### src/rtl/rr_arbiter_pkg.sv
// Shared constants and helpers for the rr_arbiter block.
// Arbitration modes plus a width helper that never returns zero bits.
package arb_pkg;

    localparam int ARB_MODE_RR    = 0;
    localparam int ARB_MODE_FIXED = 1;

    function automatic int clog2_safe(input int value);
        return (value <= 2) ? 1 : $clog2(value);
    endfunction

endpackage

### src/rtl/rr_arbiter_if.sv
// Request/grant bundle between requesters (master) and the arbiter (slave).
interface rr_arbiter_if
    import arb_pkg::*;
#(
    parameter int N = 4
);
    localparam int ID_W = clog2_safe(N);

    logic [N-1:0]    req;
    logic [N-1:0]    gnt;
    logic [ID_W-1:0] gnt_id;
    logic            valid;

    modport master (output req, input gnt, input gnt_id, input valid);
    modport slave  (input req, output gnt, output gnt_id, output valid);

endinterface

### src/rtl/rr_arbiter_prio_pick.sv
// Combinational rotating priority picker: first set, non-excluded req bit
// at or after base, wrapping modulo N.
module arb_prio_pick
    import arb_pkg::*;
#(
    parameter  int N    = 4,
    localparam int ID_W = clog2_safe(N)
) (
    input  logic [N-1:0]    req,
    input  logic [ID_W-1:0] base,
    input  logic [N-1:0]    excl,
    output logic [N-1:0]    win_oh,
    output logic [ID_W-1:0] win_id,
    output logic            any
);

    logic [N-1:0]   masked;
    logic [2*N-1:0] dbl;
    int             offset;
    int             sum;

    // Doubling the vector lets a plain shift stand in for the wrap-around.
    always_comb begin
        masked = req & ~excl;
        dbl    = {masked, masked} >> base;
        any    = |masked;
        offset = 0;
        for (int i = N - 1; i >= 0; i--) begin
            if (dbl[i]) offset = i;
        end
        sum = offset + int'(base);
        if (sum >= N) sum = sum - N;
        win_id = ID_W'(sum);
        win_oh = '0;
        if (any) win_oh[win_id] = 1'b1;
    end

endmodule

### src/rtl/rr_arbiter.sv
// N-way arbiter with registered one-hot grant, round-robin or fixed priority.
// Define ARB_LOCK_EN to let a grantee hold the grant for up to MAX_HOLD cycles.
module rr_arbiter
    import arb_pkg::*;
#(
    parameter  int N        = 4,
    parameter  int MODE     = ARB_MODE_RR,
    parameter  int MAX_HOLD = 4,
    localparam int ID_W     = clog2_safe(N)
) (
    input  logic         clk,
    input  logic         rst_n,
    rr_arbiter_if.slave  bus
);

    if (N < 2 || N > 32 || MAX_HOLD < 1) begin : g_bad_cfg
        $error("rr_arbiter: unsupported parameter set");
    end

    logic [N-1:0]    gnt_q, gnt_d;
    logic [ID_W-1:0] gnt_id_q, gnt_id_d;
    logic [ID_W-1:0] ptr_q, ptr_d;
    logic            valid_q, valid_d;

    logic [ID_W-1:0] base;
    logic [N-1:0]    excl;
    logic [N-1:0]    win_oh;
    logic [ID_W-1:0] win_id;
    logic            pick_any;
    logic [ID_W-1:0] ptr_adv;

    assign base    = (MODE == ARB_MODE_FIXED) ? '0 : ptr_q;
    assign ptr_adv = (MODE == ARB_MODE_FIXED) ? '0 :
                     (win_id == ID_W'(N - 1)) ? '0 : win_id + 1'b1;

    arb_prio_pick #(.N(N)) u_pick (
        .req    (bus.req),
        .base   (base),
        .excl   (excl),
        .win_oh (win_oh),
        .win_id (win_id),
        .any    (pick_any)
    );

`ifdef ARB_LOCK_EN
    localparam int HC_W = clog2_safe(MAX_HOLD + 1);

    logic [HC_W-1:0] hold_cnt_q, hold_cnt_d;
    logic            holding;
    logic            at_max;
    logic            others;

    assign holding = valid_q && |(bus.req & gnt_q);
    assign at_max  = (hold_cnt_q == HC_W'(MAX_HOLD));
    assign others  = |(bus.req & ~gnt_q);
    assign excl    = (holding && at_max) ? gnt_q : '0;

    // A holder keeps the grant unless its hold budget is spent and someone else waits.
    always_comb begin
        gnt_d      = gnt_q;
        gnt_id_d   = gnt_id_q;
        valid_d    = valid_q;
        ptr_d      = ptr_q;
        hold_cnt_d = hold_cnt_q;
        if (holding && !(at_max && others)) begin
            hold_cnt_d = at_max ? HC_W'(1) : hold_cnt_q + 1'b1;
        end else if (pick_any) begin
            gnt_d      = win_oh;
            gnt_id_d   = win_id;
            valid_d    = 1'b1;
            hold_cnt_d = HC_W'(1);
            if (win_oh != gnt_q) ptr_d = ptr_adv;
        end else begin
            gnt_d      = '0;
            valid_d    = 1'b0;
            hold_cnt_d = '0;
        end
    end

    always_ff @(posedge clk or negedge rst_n) begin
        if (!rst_n) hold_cnt_q <= '0;
        else        hold_cnt_q <= hold_cnt_d;
    end
`else
    assign excl = '0;

    always_comb begin
        gnt_d    = '0;
        gnt_id_d = gnt_id_q;
        valid_d  = 1'b0;
        ptr_d    = ptr_q;
        if (pick_any) begin
            gnt_d    = win_oh;
            gnt_id_d = win_id;
            valid_d  = 1'b1;
            ptr_d    = ptr_adv;
        end
    end
`endif

    always_ff @(posedge clk or negedge rst_n) begin
        if (!rst_n) begin
            gnt_q    <= '0;
            gnt_id_q <= '0;
            valid_q  <= 1'b0;
            ptr_q    <= '0;
        end else begin
            gnt_q    <= gnt_d;
            gnt_id_q <= gnt_id_d;
            valid_q  <= valid_d;
            ptr_q    <= ptr_d;
        end
    end

    assign bus.gnt    = gnt_q;
    assign bus.gnt_id = gnt_id_q;
    assign bus.valid  = valid_q;

endmodule

### src/flat_wrapper.sv
// flat-port wrapper written by rule: the top's interface ports become plain ports
module rr_arbiter_flat import arb_pkg::*;
#(
    parameter  int N        = 4,
    parameter  int MODE     = ARB_MODE_RR,
    parameter  int MAX_HOLD = 4,
    localparam int ID_W     = clog2_safe(N)
)
  (clk, rst_n, bus_req, bus_gnt, bus_gnt_id, bus_valid);
  rr_arbiter_if #(.N(N)) bus_i ();
  input  logic clk;
  input  logic rst_n;
  input wire logic [$bits(bus_i.req)-1:0] bus_req;
  output wire logic [$bits(bus_i.gnt)-1:0] bus_gnt;
  output wire logic [$bits(bus_i.gnt_id)-1:0] bus_gnt_id;
  output wire logic [$bits(bus_i.valid)-1:0] bus_valid;
  assign bus_i.req = bus_req;
  assign bus_gnt = bus_i.gnt;
  assign bus_gnt_id = bus_i.gnt_id;
  assign bus_valid = bus_i.valid;
  rr_arbiter #(.N(N), .MODE(MODE), .MAX_HOLD(MAX_HOLD)) u_core (.clk(clk), .rst_n(rst_n), .bus(bus_i));
endmodule
### config.mk
export PLATFORM = asap7
export DESIGN_NAME = rr_arbiter_flat
export DESIGN_NICKNAME = d
export VERILOG_FILES = /design/src/rtl/rr_arbiter_pkg.sv /design/src/rtl/rr_arbiter_if.sv /design/src/rtl/rr_arbiter_prio_pick.sv /design/src/rtl/rr_arbiter.sv /design/src/flat_wrapper.sv
export SDC_FILE = /design/constraint.sdc
export NUM_CORES = 1
export LEC_CHECK = 0
export ABC_AREA = 1
export BUFFER_PORTS_ARGS = -buffer_cell BUFx3_ASAP7_75t_R
export CAP_MARGIN = 20
export CORE_MARGIN = 1
export CORE_UTILIZATION = 55
export CORNER = BC
export DETAILED_ROUTE_END_ITERATION = 8
export GPL_TIMING_DRIVEN = 0
export PLACE_DENSITY = 0.77
export REMOVE_ABC_BUFFERS = 1
export SLEW_MARGIN = 15
export SYNTH_ARGS = -nofsm -noshare
export SYNTH_HDL_FRONTEND = slang
export SYNTH_HIERARCHICAL = 1
export SYNTH_MINIMUM_KEEP_SIZE = 0
export SYNTH_SLANG_ARGS = --single-unit
### constraint.sdc
# times in ps, capacitances in fF
create_clock -name clk -period 250 [get_ports clk]
set_input_delay 0 -clock clk [delete_from_list [all_inputs] [get_ports clk]]
set_output_delay 0 -clock clk [all_outputs]
set_load 5 [all_outputs]
# [Word level (Yosys, flattened, before mapping)]
# Index checks and enable logic that the tools add are counted.
[word_totals] ff_bits=9 inputBits=6 out_inout_bits=7 wordCells=24
[classes] add_sub_neg=3 n_lt_le_gt_ge=3 eq_ne=1 n_shift=1 n_mux=10 reduce_logical=2
[op_table] operator="two-way mux 32 bit" n=2
[op_table] operator="adder 32 x 3 -> 32 bit" n=1
[op_table] operator="greater-or-equal comparator 32 x 4 -> 1 bit, second input constant" n=1
[op_table] operator="two-way mux 2 bit" n=4
[op_table] operator=">> shifter 8 x 2 -> 4 bit" n=1
[op_table] operator="two-way mux 4 bit" n=1
[op_table] operator="OR reduction 4 bit" n=1
[op_table] operator="< comparator 2 x 3 -> 1 bit, second input constant" n=1
[op_table] operator="adder 2 x 1 -> 2 bit, second input constant" n=1
[op_table] operator="demux 1 bit (select 2 bit)" n=1
[op_table] operator="equality test 2 bit, second input constant" n=1
[op_table] operator="greater-or-equal comparator 2 x 1 -> 1 bit, second input constant" n=1
[op_table] operator="two-way mux 1 bit" n=2
[op_table] operator="subtractor 2 x 1 -> 2 bit, second input constant" n=1
[op_table] operator="logical AND 1 bit" n=1

# [Logic depth before layout (Yosys ltp)]
# Gate-level depths: netlist (run 1).
[depth] depth_word=13 ltp_mapped=11 mapped_depth_nobuf=11

# [Cells and area by module]
# The synthesis (run 1) kept the hierarchy.
[modules_own_cells] mod="arb_prio_pick" n_inst=1 cells_each=78 area_each_um2=8.792 seq_area_each_um2=0.000
[modules_own_cells] mod="rr_arbiter" n_inst=1 cells_each=33 area_each_um2=5.220 seq_area_each_um2=3.412

# [Worst setup path after synthesis (run 1)]
# No wires, ideal clock.
[synth_path] path_kind="flip-flop to flip-flop" start="register u_core.ptr_q[0], in the netlist u_core/base[0]" end="register u_core.ptr_q[1], in the netlist u_core/base[1]" setup_ps=15.0 t_arrival_ps=220.4 required_time_ps=235.0 slack_ps=14.6 stages_incl_launch_ff=12 n_path_buf=1 period_less_slack_ps=235.4 path_cell_list="DFFASRHQNx1 -> INVx1 -> BUFx6f -> OAI21x1 -> AOI21x1 -> NOR2x1 -> NOR2x1 -> OA21x2 -> OAI21x1 -> NAND2x1 -> XNOR2x2 -> OAI21x1"
[synth_via] elab_chain_cells=10 word_cells_on_any_way=12 classes_between="3 x add/sub; 1 x order compare; 1 x eq/ne; 1 x shift; 6 x mux"
[synth_lines] element="from (decl)" line_no="rr_arbiter.sv:22" rtl="logic [ID_W-1:0] ptr_q, ptr_d;"
[synth_lines] element="from (signal assigned)" line_no="rr_arbiter.sv:111" rtl="ptr_q <= ptr_d;"
[synth_lines] element=">> shifter 8 x 2 -> 4 bit" line_no="rr_arbiter_prio_pick.sv:25" rtl="dbl = {masked, masked} >> base;"
[synth_lines] element="two-way mux 2 bit (2 in series)" line_no="rr_arbiter_prio_pick.sv:29" rtl="if (dbl[i]) offset = i;"
[synth_lines] element="two-way mux 32 bit (2 in series)" line_no="rr_arbiter_prio_pick.sv:29"
[synth_lines] element="adder 32 x 3 -> 32 bit (*)" line_no="rr_arbiter_prio_pick.sv:31" rtl="sum = offset + int'(base);"
[synth_lines] element="greater-or-equal comparator 32 x 4 -> 1 bit or subtractor 2 x 1 -> 2 bit (tied branches)" line_no="rr_arbiter_prio_pick.sv:32" rtl="if (sum >= N) sum = sum - N;"
[synth_lines] element="two-way mux 2 bit (*)" line_no="rr_arbiter_prio_pick.sv:32"
[synth_lines] element="via u_core.win_id[1]" line_no="rr_arbiter.sv:28" rtl="logic [ID_W-1:0] win_id;"
[synth_lines] element="adder 2 x 1 -> 2 bit or equality test 2 bit (tied branches)" line_no="rr_arbiter.sv:34" rtl="(win_id == ID_W'(N - 1)) ? '0 : win_id + 1'b1;"
[synth_lines] element="two-way mux 2 bit (*)" line_no="rr_arbiter.sv:34"
# Mark *: on every way through the listed nets, which the timed path passes. The rest lies on a longest branch.
# A chain may end at the register's enable or synchronous reset.

# [Final worst setup path (run 1)]
# Same ends and word-level chain as after synthesis.

==> impl_metrics.env, run 1 <==
export IMPL_status="complete, no violations"
export IMPL_cp_end_kind="flip-flop"
export IMPL_rsz0062_at_grt="no"
export IMPL_dr_pass1_iters=2
export IMPL_synth_cells=111
export IMPL_crit_path_start_kind="flip-flop"
export IMPL_ff2ff_path_depth=11
export IMPL_final_cell_mix="OAI21x1 (23), AOI21x1 (19), BUFx3 (15), INVx1 (15), TIELOx1 (12)"
export IMPL_clkLatencyLatePin_ps=28
export IMPL_dp_slack_ps=-55.2
export IMPL_start_util=0.580
export IMPL_num_vias=975
export IMPL_min_path_type="input port to asynchronous set/reset pin"
export IMPL_fin_nets=157
export IMPL_cts_sinks=9
export IMPL_max_freq_mhz=4120
export IMPL_grt_ovfl_total=0
export IMPL_ys_seq_area_frac=0.243
export IMPL_dr_first_iter_drc_count=19
export IMPL_wire_per_inst_um=1.14
export IMPL_drt_wl_total_um=212
export IMPL_synthAdderAreaFrac=0
export IMPL_critPathKind="flip-flop to flip-flop"
export IMPL_final_max_slew_viol_count=0
export IMPL_crit_reg2reg_capture="u_core/base[1]$_DFFE_PN0P_"
export IMPL_clk_path_buf_depth=2
export IMPL_die_y_um=7.05
export IMPL_max_cap_viol_count=0
export IMPL_viasPerCell=5.24
export IMPL_setup_slack_ps=7.00
export IMPL_worstPathMaxFanout=9
export IMPL_path_clk_slew_ps=13
export IMPL_power_mw=0.752
export IMPL_finalCritPeriodShare=0.972
export IMPL_worst_clock_skew_ps=1.61
export IMPL_grtUsageTotal=0.0607
export IMPL_leakage_nw=8.22
export IMPL_die_w_um=7.05
export IMPL_numCtsBuffers=3
export IMPL_n_antenna_cell=0
export IMPL_grt_pass1_vias=962
export IMPL_ys_ff_latch=9
export IMPL_core_um2=24.1
export IMPL_fin_crit_ps=243
export IMPL_dieArea_um2=49.7
export IMPL_layout_commonest_cell="OAI21x1"
export IMPL_io_buffer_count=12
export IMPL_setup_viol=0
export IMPL_synth_simple_area_share=0.230
export IMPL_synthToLayoutAreaGrowth_pct=26.0
export IMPL_cp_required_ps=266
export IMPL_finalHoldViolCount=0
export IMPL_drc=0
export IMPL_synth_xor_area_share=0.0114
export IMPL_synth_compound_area_frac=0.398
export IMPL_num_io_pins=13
export IMPL_r2r_slack_ps=7
export IMPL_drtAntennaViolNets=0
export IMPL_syn_area_um2=14.0
export IMPL_ir_drop_mv=16.9
export IMPL_final_util=0.731
export IMPL_n_fill_cell=153
export IMPL_syn_area_per_cell_um2=0.126
export IMPL_r2r_start="u_core/base[0]$_DFFE_PN0P_"
export IMPL_placed_area_um2=16.5
export IMPL_slew_headroom=0.744
export IMPL_cts_tree="done"
export IMPL_grt_pass1_wl_um=389
export IMPL_yosysWarnings=34
export IMPL_cp_arrival_ps=259
export IMPL_place_gp_congestion=0.479
export IMPL_placementRows=18
export IMPL_synth_comb_area_leader="compound AO/OA/AOI/OAI gates"
export IMPL_h_tree_depth=1
export IMPL_final_area_um2=17.7
export IMPL_holdWs_ps=1.83
export IMPL_worst_slew_pin_slew_ps=81.9
export IMPL_synthDistinctLibCells=27
export IMPL_drive_gt1_frac=0.333
export IMPL_power_density_mw_per_mm2=42600
export IMPL_clock_root_buffer="BUFx2"
export IMPL_grt_start_max_net_pins=12
export IMPL_hpwlAfterDp_um=180
[report_power, final]
part	internal [mW]	switching (mW)
registers	0.0774	0.0109
logic	0.233	0.391
clock network	0.0211	0.0182
[layout make-up]
| cell class | instances | area (um2) | share of cell area |
|---|---|---|---|
| clock buffers | 4 | 0.292 | 0.0165 |
| flip-flops and latches | 9 | 3.41 | 0.193 |
| tie cells | 21 | 0.919 | 0.0520 |
| repair buffers | 19 | 1.68 | 0.0950 |
| multi-input cells | 75 | 9.14 | 0.518 |
| well taps | 36 | 1.05 | 0.0595 |
| inverters | 22 | 1.17 | 0.0661 |
[cell usage after synthesis, drive strengths merged]
master | instances | share of area
AO21 | 2 | 0.014
DFFASRHQN | 9 | 0.24
OAI21 | 23 | 0.19
BUF | 3 | 0.033
TIEHI | 1 | 0.0031
AND2 | 5 | 0.035
TIELO | 1 | 0.0031
AO22 | 1 | 0.0094
INV | 22 | 0.078
NOR3 | 3 | 0.044
AOI21 | 19 | 0.16
NAND3 | 1 | 0.011
OA21 | 2 | 0.015
NAND2 | 8 | 0.067
AO221 | 1 | 0.010
NOR2 | 9 | 0.073
XNOR2 | 1 | 0.011
[how the worst max path moves through the flow]
| stage | from | to | slack [ps] |
|---|---|---|---|
| after floorplan | u_core/base[0]$_DFFE_PN0P_ | u_core/base[1]$_DFFE_PN0P_ | -35 |
| after detailed placement | u_core/base[0]$_DFFE_PN0P_ | u_core/base[1]$_DFFE_PN0P_ | -55 |
| after CTS | u_core/base[1]$_DFFE_PN0P_ | u_core/base[1]$_DFFE_PN0P_ | 3 |
| after global placement | u_core/base[0]$_DFFE_PN0P_ | u_core/base[1]$_DFFE_PN0P_ | -53 |
| final | u_core/base[0]$_DFFE_PN0P_ | u_core/base[1]$_DFFE_PN0P_ | 7 |
| after global routing | u_core/base[0]$_DFFE_PN0P_ | u_core/base[1]$_DFFE_PN0P_ | 0.1 |
[through the flow]
| stage | setup TNS (ps) | instances |
|---|---|---|
| 2_1_floorplan | -125 | 127 |
| 6_report | 0 | 186 |
| 3_3_place_gp | -264 | 175 |
| 5_1_grt | 0 | 186 |
| 3_5_place_dp | -281 | 175 |
| 4_1_cts | 0 | 184 |
[flip-flops by register name, summed over array words and instances, names as in the netlist]
| register | cells |
|---|---|
| u_core/bus.valid | 1 |
| u_core/bus.gnt_id | 2 |
| u_core/base | 2 |
| u_core/bus.gnt | 4 |
[cell families (layout without fill, tap and decap cells)]
family / after synthesis / after routing
and+or+nand+nor: 26 / 26
AOI/OAI and AO/OA: 48 / 48
xor gates and xnor gates: 1 / 1
DFF: 9 / 9
buffers and inverters: 25 / 45
other: 2 / 21
[critical path, cell delays in order, from the launching register on]
cell and delay [ps]:
DFFASRHQNx1 50, INVx3 12, INVx4 16, OAI21x1 16
AOI21x1 12, NOR2x1 18, NOR2x2 18, OA21x2 23
OAI21x1 11, NAND2x1 14, XNOR2x2 27, OAI21x1 8
[per-layer routing]
layer / track usage / up-vias / wire length [um]
M1: - / 415 / -
M2: 0.127 / 519 / 78
M3: 0.128 / 34 / 114
M4: 0.0209 / 7 / 15
M5: 0.0205 / 0 / 4
M6: 0 / 0 / 0
M7: 0 / - / 0
[repair_timing]
item,in CTS,in global routing
pin swaps,0,5
endpoints found under the setup margin,8,1
endpoints found under the hold margin,9,0
resized for setup,4,3
hold buffers,3,0
setup buffers,2,2
No activity file was read; power rests on OpenSTA's default activity.
==> inputs of run 2 (changes only) <==
- PLACE_DENSITY: 0.77 -> not set
- PLACE_DENSITY_LB_ADDON: not set -> 0.15
==> run 2 against run 1 <==
Effect of this change: utilization grew 1.6 points; critical endpoint unchanged; non-clock buffer count grew 3; die area unchanged.
==> impl_metrics.env, run 2 (synthesis results as in run 1) <==
export IMPL_status="complete, no violations"
export IMPL_dieArea_um2=49.7
export IMPL_endpoint="u_core/base[1]$_DFFE_PN0P_"
export IMPL_final_max_slew_viol_count=0
export IMPL_r2r_start="u_core/base[0]$_DFFE_PN0P_"
export IMPL_numCtsBuffers=3
export IMPL_n_antenna_cell=0
export IMPL_crit_path_start_kind="flip-flop"
export IMPL_place_gp_congestion=0.495
export IMPL_max_cap_viol_count=0
export IMPL_clk_path_buf_depth=2
export IMPL_num_vias=953
export IMPL_power_density_mw_per_mm2=42700
export IMPL_viasPerCell=5.04
export IMPL_grt_pass1_wl_um=397
export IMPL_hpwlAfterDp_um=170
export IMPL_largest_reg_flops=4
export IMPL_slew_headroom=0.753
export IMPL_drtAntennaViolNets=0
export IMPL_grt_ovfl_total=0
export IMPL_synthToLayoutAreaGrowth_pct=28.7
export IMPL_drive_gt1_frac=0.346
export IMPL_final_cell_mix="OAI21x1 (23), AOI21x1 (19), BUFx3 (18)"
export IMPL_ir_drop_mv=16.1
export IMPL_finalCritPeriodShare=0.966
export IMPL_worst_slew_pin_slew_ps=79.1
export IMPL_fin_nets=160
export IMPL_placementRows=18
export IMPL_route_m4_wl_um=11
export IMPL_clkLatencyLatePin_ps=28
export IMPL_dr_pass1_iters=2
export IMPL_layout_commonest_cell="OAI21x1"
export IMPL_cts_sinks=9
export IMPL_path_clk_slew_ps=12
export IMPL_h_tree_depth=1
export IMPL_die_w_um=7.05
export IMPL_num_io_pins=13
export IMPL_worst_clock_skew_ps=1.63
export IMPL_crit_reg2reg_capture="u_core/base[1]$_DFFE_PN0P_"
export IMPL_multi_input_area_um2=9.14
export IMPL_sequential_cell_area_um2=3.41
export IMPL_finalHoldViolCount=0
export IMPL_clock_root_buffer="BUFx2"
export IMPL_setup_tns_ps=0
export IMPL_max_freq_mhz=4140
export IMPL_die_y_um=7.05
export IMPL_setup_viol=0
export IMPL_grt_start_max_net_pins=12
export IMPL_n_fill_cell=138
export IMPL_wl_m2_um=70
export IMPL_start_util=0.580
export IMPL_r2r_slack_ps=8
export IMPL_cts_tree="done"
export IMPL_drc=0
export IMPL_top_layer_used="M5"
export IMPL_ff2ff_path_depth=11
export IMPL_critPathKind="flip-flop to flip-flop"
export IMPL_fin_crit_ps=242
export IMPL_cp_arrival_ps=257
export IMPL_power_mw=0.771
export IMPL_dp_slack_ps=-52.5
export IMPL_dr_first_iter_drc_count=12
export IMPL_drt_wl_total_um=191
export IMPL_worstPathMaxFanout=10
export IMPL_m3_length_um=106
export IMPL_startpoint="u_core/base[0]$_DFFE_PN0P_"
export IMPL_leakage_nw=8.56
export IMPL_cp_end_kind="flip-flop"
export IMPL_setup_slack_ps=8.39
export IMPL_grt_pass1_vias=970
export IMPL_cp_required_ps=265
export IMPL_min_path_type="input port to asynchronous set/reset pin"
export IMPL_io_buffer_count=12
export IMPL_core_um2=24.1
export IMPL_wire_per_inst_um=1.01
export IMPL_grtUsageTotal=0.0578
-- run 2: cell types whose count changed in the layout (fill, tap and decap cells not counted), sizes merged --
cell  previous run  this run
BUF             23        26
-- run 2: repair_timing --
item | in CTS | in global routing
hold buffers | 3 | 0
setup endpoints to repair | 8 | 1
pin swaps | 0 | 5
setup buffers | 1 | 6
endpoints found under the hold margin | 9 | 0
resized for setup | 3 | 5
-- run 2: area by class of cell --
class	instances	area share
tie	21	0.0509
timing repair buffer	22	0.114
clock buffer	4	0.0162
inverter	22	0.0647
multi-input combinational	75	0.507
tap	36	0.0582
sequential	9	0.189
-- run 2: critical path: stages, from the launching register on --
cell and delay (ps):
DFFASRHQNx1 49, INVx3 14, BUFx12f 17, AOI21x1 11
OAI21x1 15, NAND2x2 14, NAND2x2 19, OA21x2 23
OAI21x1 11, NAND2x1 16, XNOR2x2 27, OAI21x1 8
-- run 2: metrics by stage --
stage,instances,util,instance area [um2],hold WS [ps]
3_3_place_gp,175,0.682,16.5,2.18
5_1_grt,189,0.747,18.0,4.03
6_report,189,0.747,18.0,2.58
3_5_place_dp,175,0.682,16.5,2.39
2_1_floorplan,127,-,14.4,-16.9
4_1_cts,183,0.711,17.2,2.10
-- run 2: metal layers --
layer | vias up | GRT usage
M1 | 421 | -
M2 | 501 | 0.130
M3 | 26 | 0.126
M4 | 5 | 0.0125
M5 | 0 | 0.0102
M6 | 0 | 0
M7 | - | 0
-- run 2: worst min-delay path by stage --
stage / endpoint / startpoint / slack (ps)
2_1_floorplan: u_core/base[0]$_DFFE_PN0P_ / rst_n / -17
3_3_place_gp: u_core/bus.gnt_id[0]$_DFFE_PN0P_ / rst_n / 2
3_5_place_dp: u_core/bus.gnt_id[0]$_DFFE_PN0P_ / rst_n / 2
4_1_cts: u_core/bus.gnt_id[0]$_DFFE_PN0P_ / rst_n / 2
5_1_grt: u_core/bus.gnt_id[0]$_DFFE_PN0P_ / rst_n / 4
6_report: u_core/bus.gnt_id[0]$_DFFE_PN0P_ / rst_n / 3
-- run 2: power by group --
group / leakage, nW / internal, mW / switching [mW]
combinational: 7.37 / 0.252 / 0.392
sequential: 1.01 / 0.0774 / 0.0106
clock: 0.174 / 0.0211 / 0.0170
==> inputs of run 3 (changes only) <==
- CORE_UTILIZATION: 55 -> 52
- clock period: 250 -> 220 ps (I/O delays scaled with it)
==> run 3 against run 2 <==
Effect of this change: the flow now finishes with violations (setup timing); total power up 23%; routed wire length rose by 27%; final cell count rose by 4.8%; first-iteration DRC count fell by 92%.
==> impl_metrics.env, run 3 (synthesis results as in run 1) <==
export IMPL_dr_pass1_iters=2
export IMPL_critPathKind="flip-flop to flip-flop"
export IMPL_num_io_pins=13
export IMPL_path_clk_slew_ps=12
export IMPL_place_gp_congestion=0.458
export IMPL_n_antenna_cell=0
export IMPL_min_path_type="input port to asynchronous set/reset pin"
export IMPL_numCtsBuffers=3
export IMPL_grt_pass1_vias=1073
export IMPL_n_fill_cell=138
export IMPL_dieArea_um2=51.7
export IMPL_setup_slack_ps=-17.5
export IMPL_finalCritPeriodShare=1.08
export IMPL_largest_reg_flops=4
export IMPL_crit_reg2reg_capture="u_core/base[1]$_DFFE_PN0P_"
export IMPL_setup_tns_ps=-48.1
export IMPL_final_util=0.758
export IMPL_core_um2=24.9
export IMPL_drive_gt1_frac=0.383
export IMPL_grt_start_max_net_pins=12
export IMPL_die_y_um=7.19
export IMPL_max_freq_mhz=4210
export IMPL_dr_first_iter_drc_count=1
export IMPL_fin_nets=169
export IMPL_multi_input_area_um2=9.14
export IMPL_viasPerCell=5.24
export IMPL_setup_viol=6
export IMPL_worst_clock_skew_ps=1.23
export IMPL_cp_required_ps=236
export IMPL_clkLatencyLatePin_ps=28
export IMPL_final_cell_count_no_fill=198
export IMPL_status="finished with violations"
export IMPL_drc=0
export IMPL_r2r_slack_ps=-17
export IMPL_grt_pass1_wl_um=452
export IMPL_layout_commonest_cell="BUFx3"
export IMPL_rsz0062_at_grt="yes"
export IMPL_fin_crit_ps=237
export IMPL_cp_end_kind="flip-flop"
export IMPL_dp_slack_ps=-84.7
export IMPL_die_w_um=7.19
export IMPL_r2r_start="u_core/base[0]$_DFFE_PN0P_"
export IMPL_grt_ovfl_total=0
export IMPL_cts_sinks=9
export IMPL_wire_per_inst_um=1.22
export IMPL_clock_root_buffer="BUFx2"
export IMPL_cts_tree="done"
export IMPL_h_tree_depth=1
export IMPL_power_mw=0.948
export IMPL_num_vias=1038
export IMPL_max_cap_viol_count=0
export IMPL_worst_slew_pin_slew_ps=82.9
export IMPL_crit_path_start_kind="flip-flop"
export IMPL_ff2ff_path_depth=11
export IMPL_cp_arrival_ps=253
export IMPL_ir_drop_mv=22.6
export IMPL_placementRows=18
export IMPL_slew_headroom=0.741
export IMPL_grtUsageTotal=0.0692
export IMPL_final_max_slew_viol_count=0
export IMPL_final_cell_mix="BUFx3 (24), OAI21x1 (23), AOI21x1 (19)"
export IMPL_dp_cells=175
export IMPL_hpwlAfterDp_um=185
export IMPL_start_util=0.562
export IMPL_finalHoldViolCount=0
export IMPL_io_buffer_count=12
export IMPL_clk_path_buf_depth=2
export IMPL_leakage_nw=9.25
export IMPL_sequential_cell_area_um2=3.41
export IMPL_drt_wl_total_um=242
export IMPL_violations="setup timing"
export IMPL_worstPathMaxFanout=5
export IMPL_drtAntennaViolNets=0
export IMPL_power_density_mw_per_mm2=50100
export IMPL_synthToLayoutAreaGrowth_pct=35.0
[run 3: cell types whose count changed in the layout (fill, tap and decap cells not counted), sizes merged]
cell	before	now
BUF	26	35
[run 3: through the flow]
| stage | instance area [um2] | hold slack [ps] |
|---|---|---|
| 3_3_place_gp | 16.5 | 2.81 |
| 4_1_cts | 18.6 | 2.14 |
| 2_1_floorplan | 14.4 | -16.9 |
| 3_5_place_dp | 16.5 | 3.17 |
| 6_report | 18.9 | 2.11 |
| 5_1_grt | 18.9 | 3.17 |
[run 3: what timing repair did]
item / 4_1_cts / 5_1_grt
endpoints found under the hold margin: 9 / 0
resized for setup: 10 / 1
setup buffers: 13 / 3
pin swaps: 10 / 3
hold buffers: 3 / 0
endpoints found under the setup margin: 8 / 8
[run 3: how the worst max path moves through the flow]
stage / endpoint / from / slack, ps
2_1_floorplan: u_core/base[1]$_DFFE_PN0P_ / u_core/base[0]$_DFFE_PN0P_ / -65
3_3_place_gp: u_core/base[1]$_DFFE_PN0P_ / u_core/base[0]$_DFFE_PN0P_ / -82
3_5_place_dp: u_core/base[1]$_DFFE_PN0P_ / u_core/base[0]$_DFFE_PN0P_ / -85
4_1_cts: u_core/base[1]$_DFFE_PN0P_ / u_core/base[0]$_DFFE_PN0P_ / -15
5_1_grt: u_core/base[1]$_DFFE_PN0P_ / u_core/base[0]$_DFFE_PN0P_ / -23
6_report: u_core/base[1]$_DFFE_PN0P_ / u_core/base[0]$_DFFE_PN0P_ / -17
[run 3: per-layer routing]
layer | global-route usage | wire [um]
M3 | 0.143 | 125
M5 | 0.0268 | 10
M2 | 0.148 | 89
M6 | 0 | 0
M4 | 0.0180 | 17
M7 | 0 | 0
[run 3: critical path, cell delays in order, from the launching register on]
cell and delay [ps]:
DFFASRHQNx1 49, INVx3 16, BUFx6f 17, AOI21x1 10, OAI21x1 14, NAND2x2 13, NAND2x2 18, OA21x2 22
OAI21x1 11, NAND2x1 16, XNOR2x2 27, OAI21x1 8
[run 3: final cells by class]
cell class | count | share of cell area
sequential | 9 | 0.180
inverter | 22 | 0.0632
timing repair buffer | 31 | 0.153
tie | 21 | 0.0486
clock buffer | 4 | 0.0154
tap | 36 | 0.0555
multi-input combinational | 75 | 0.483
[run 3: report_power, final]
group	total [mW]	switching, mW	internal [mW]	leakage [nW]
Combinational	0.803	0.470	0.334	8.07
Sequential	0.100	0.0121	0.0879	1.01
Clock	0.0451	0.0210	0.0240	0.174
Total	0.948	0.503	0.446	9.25
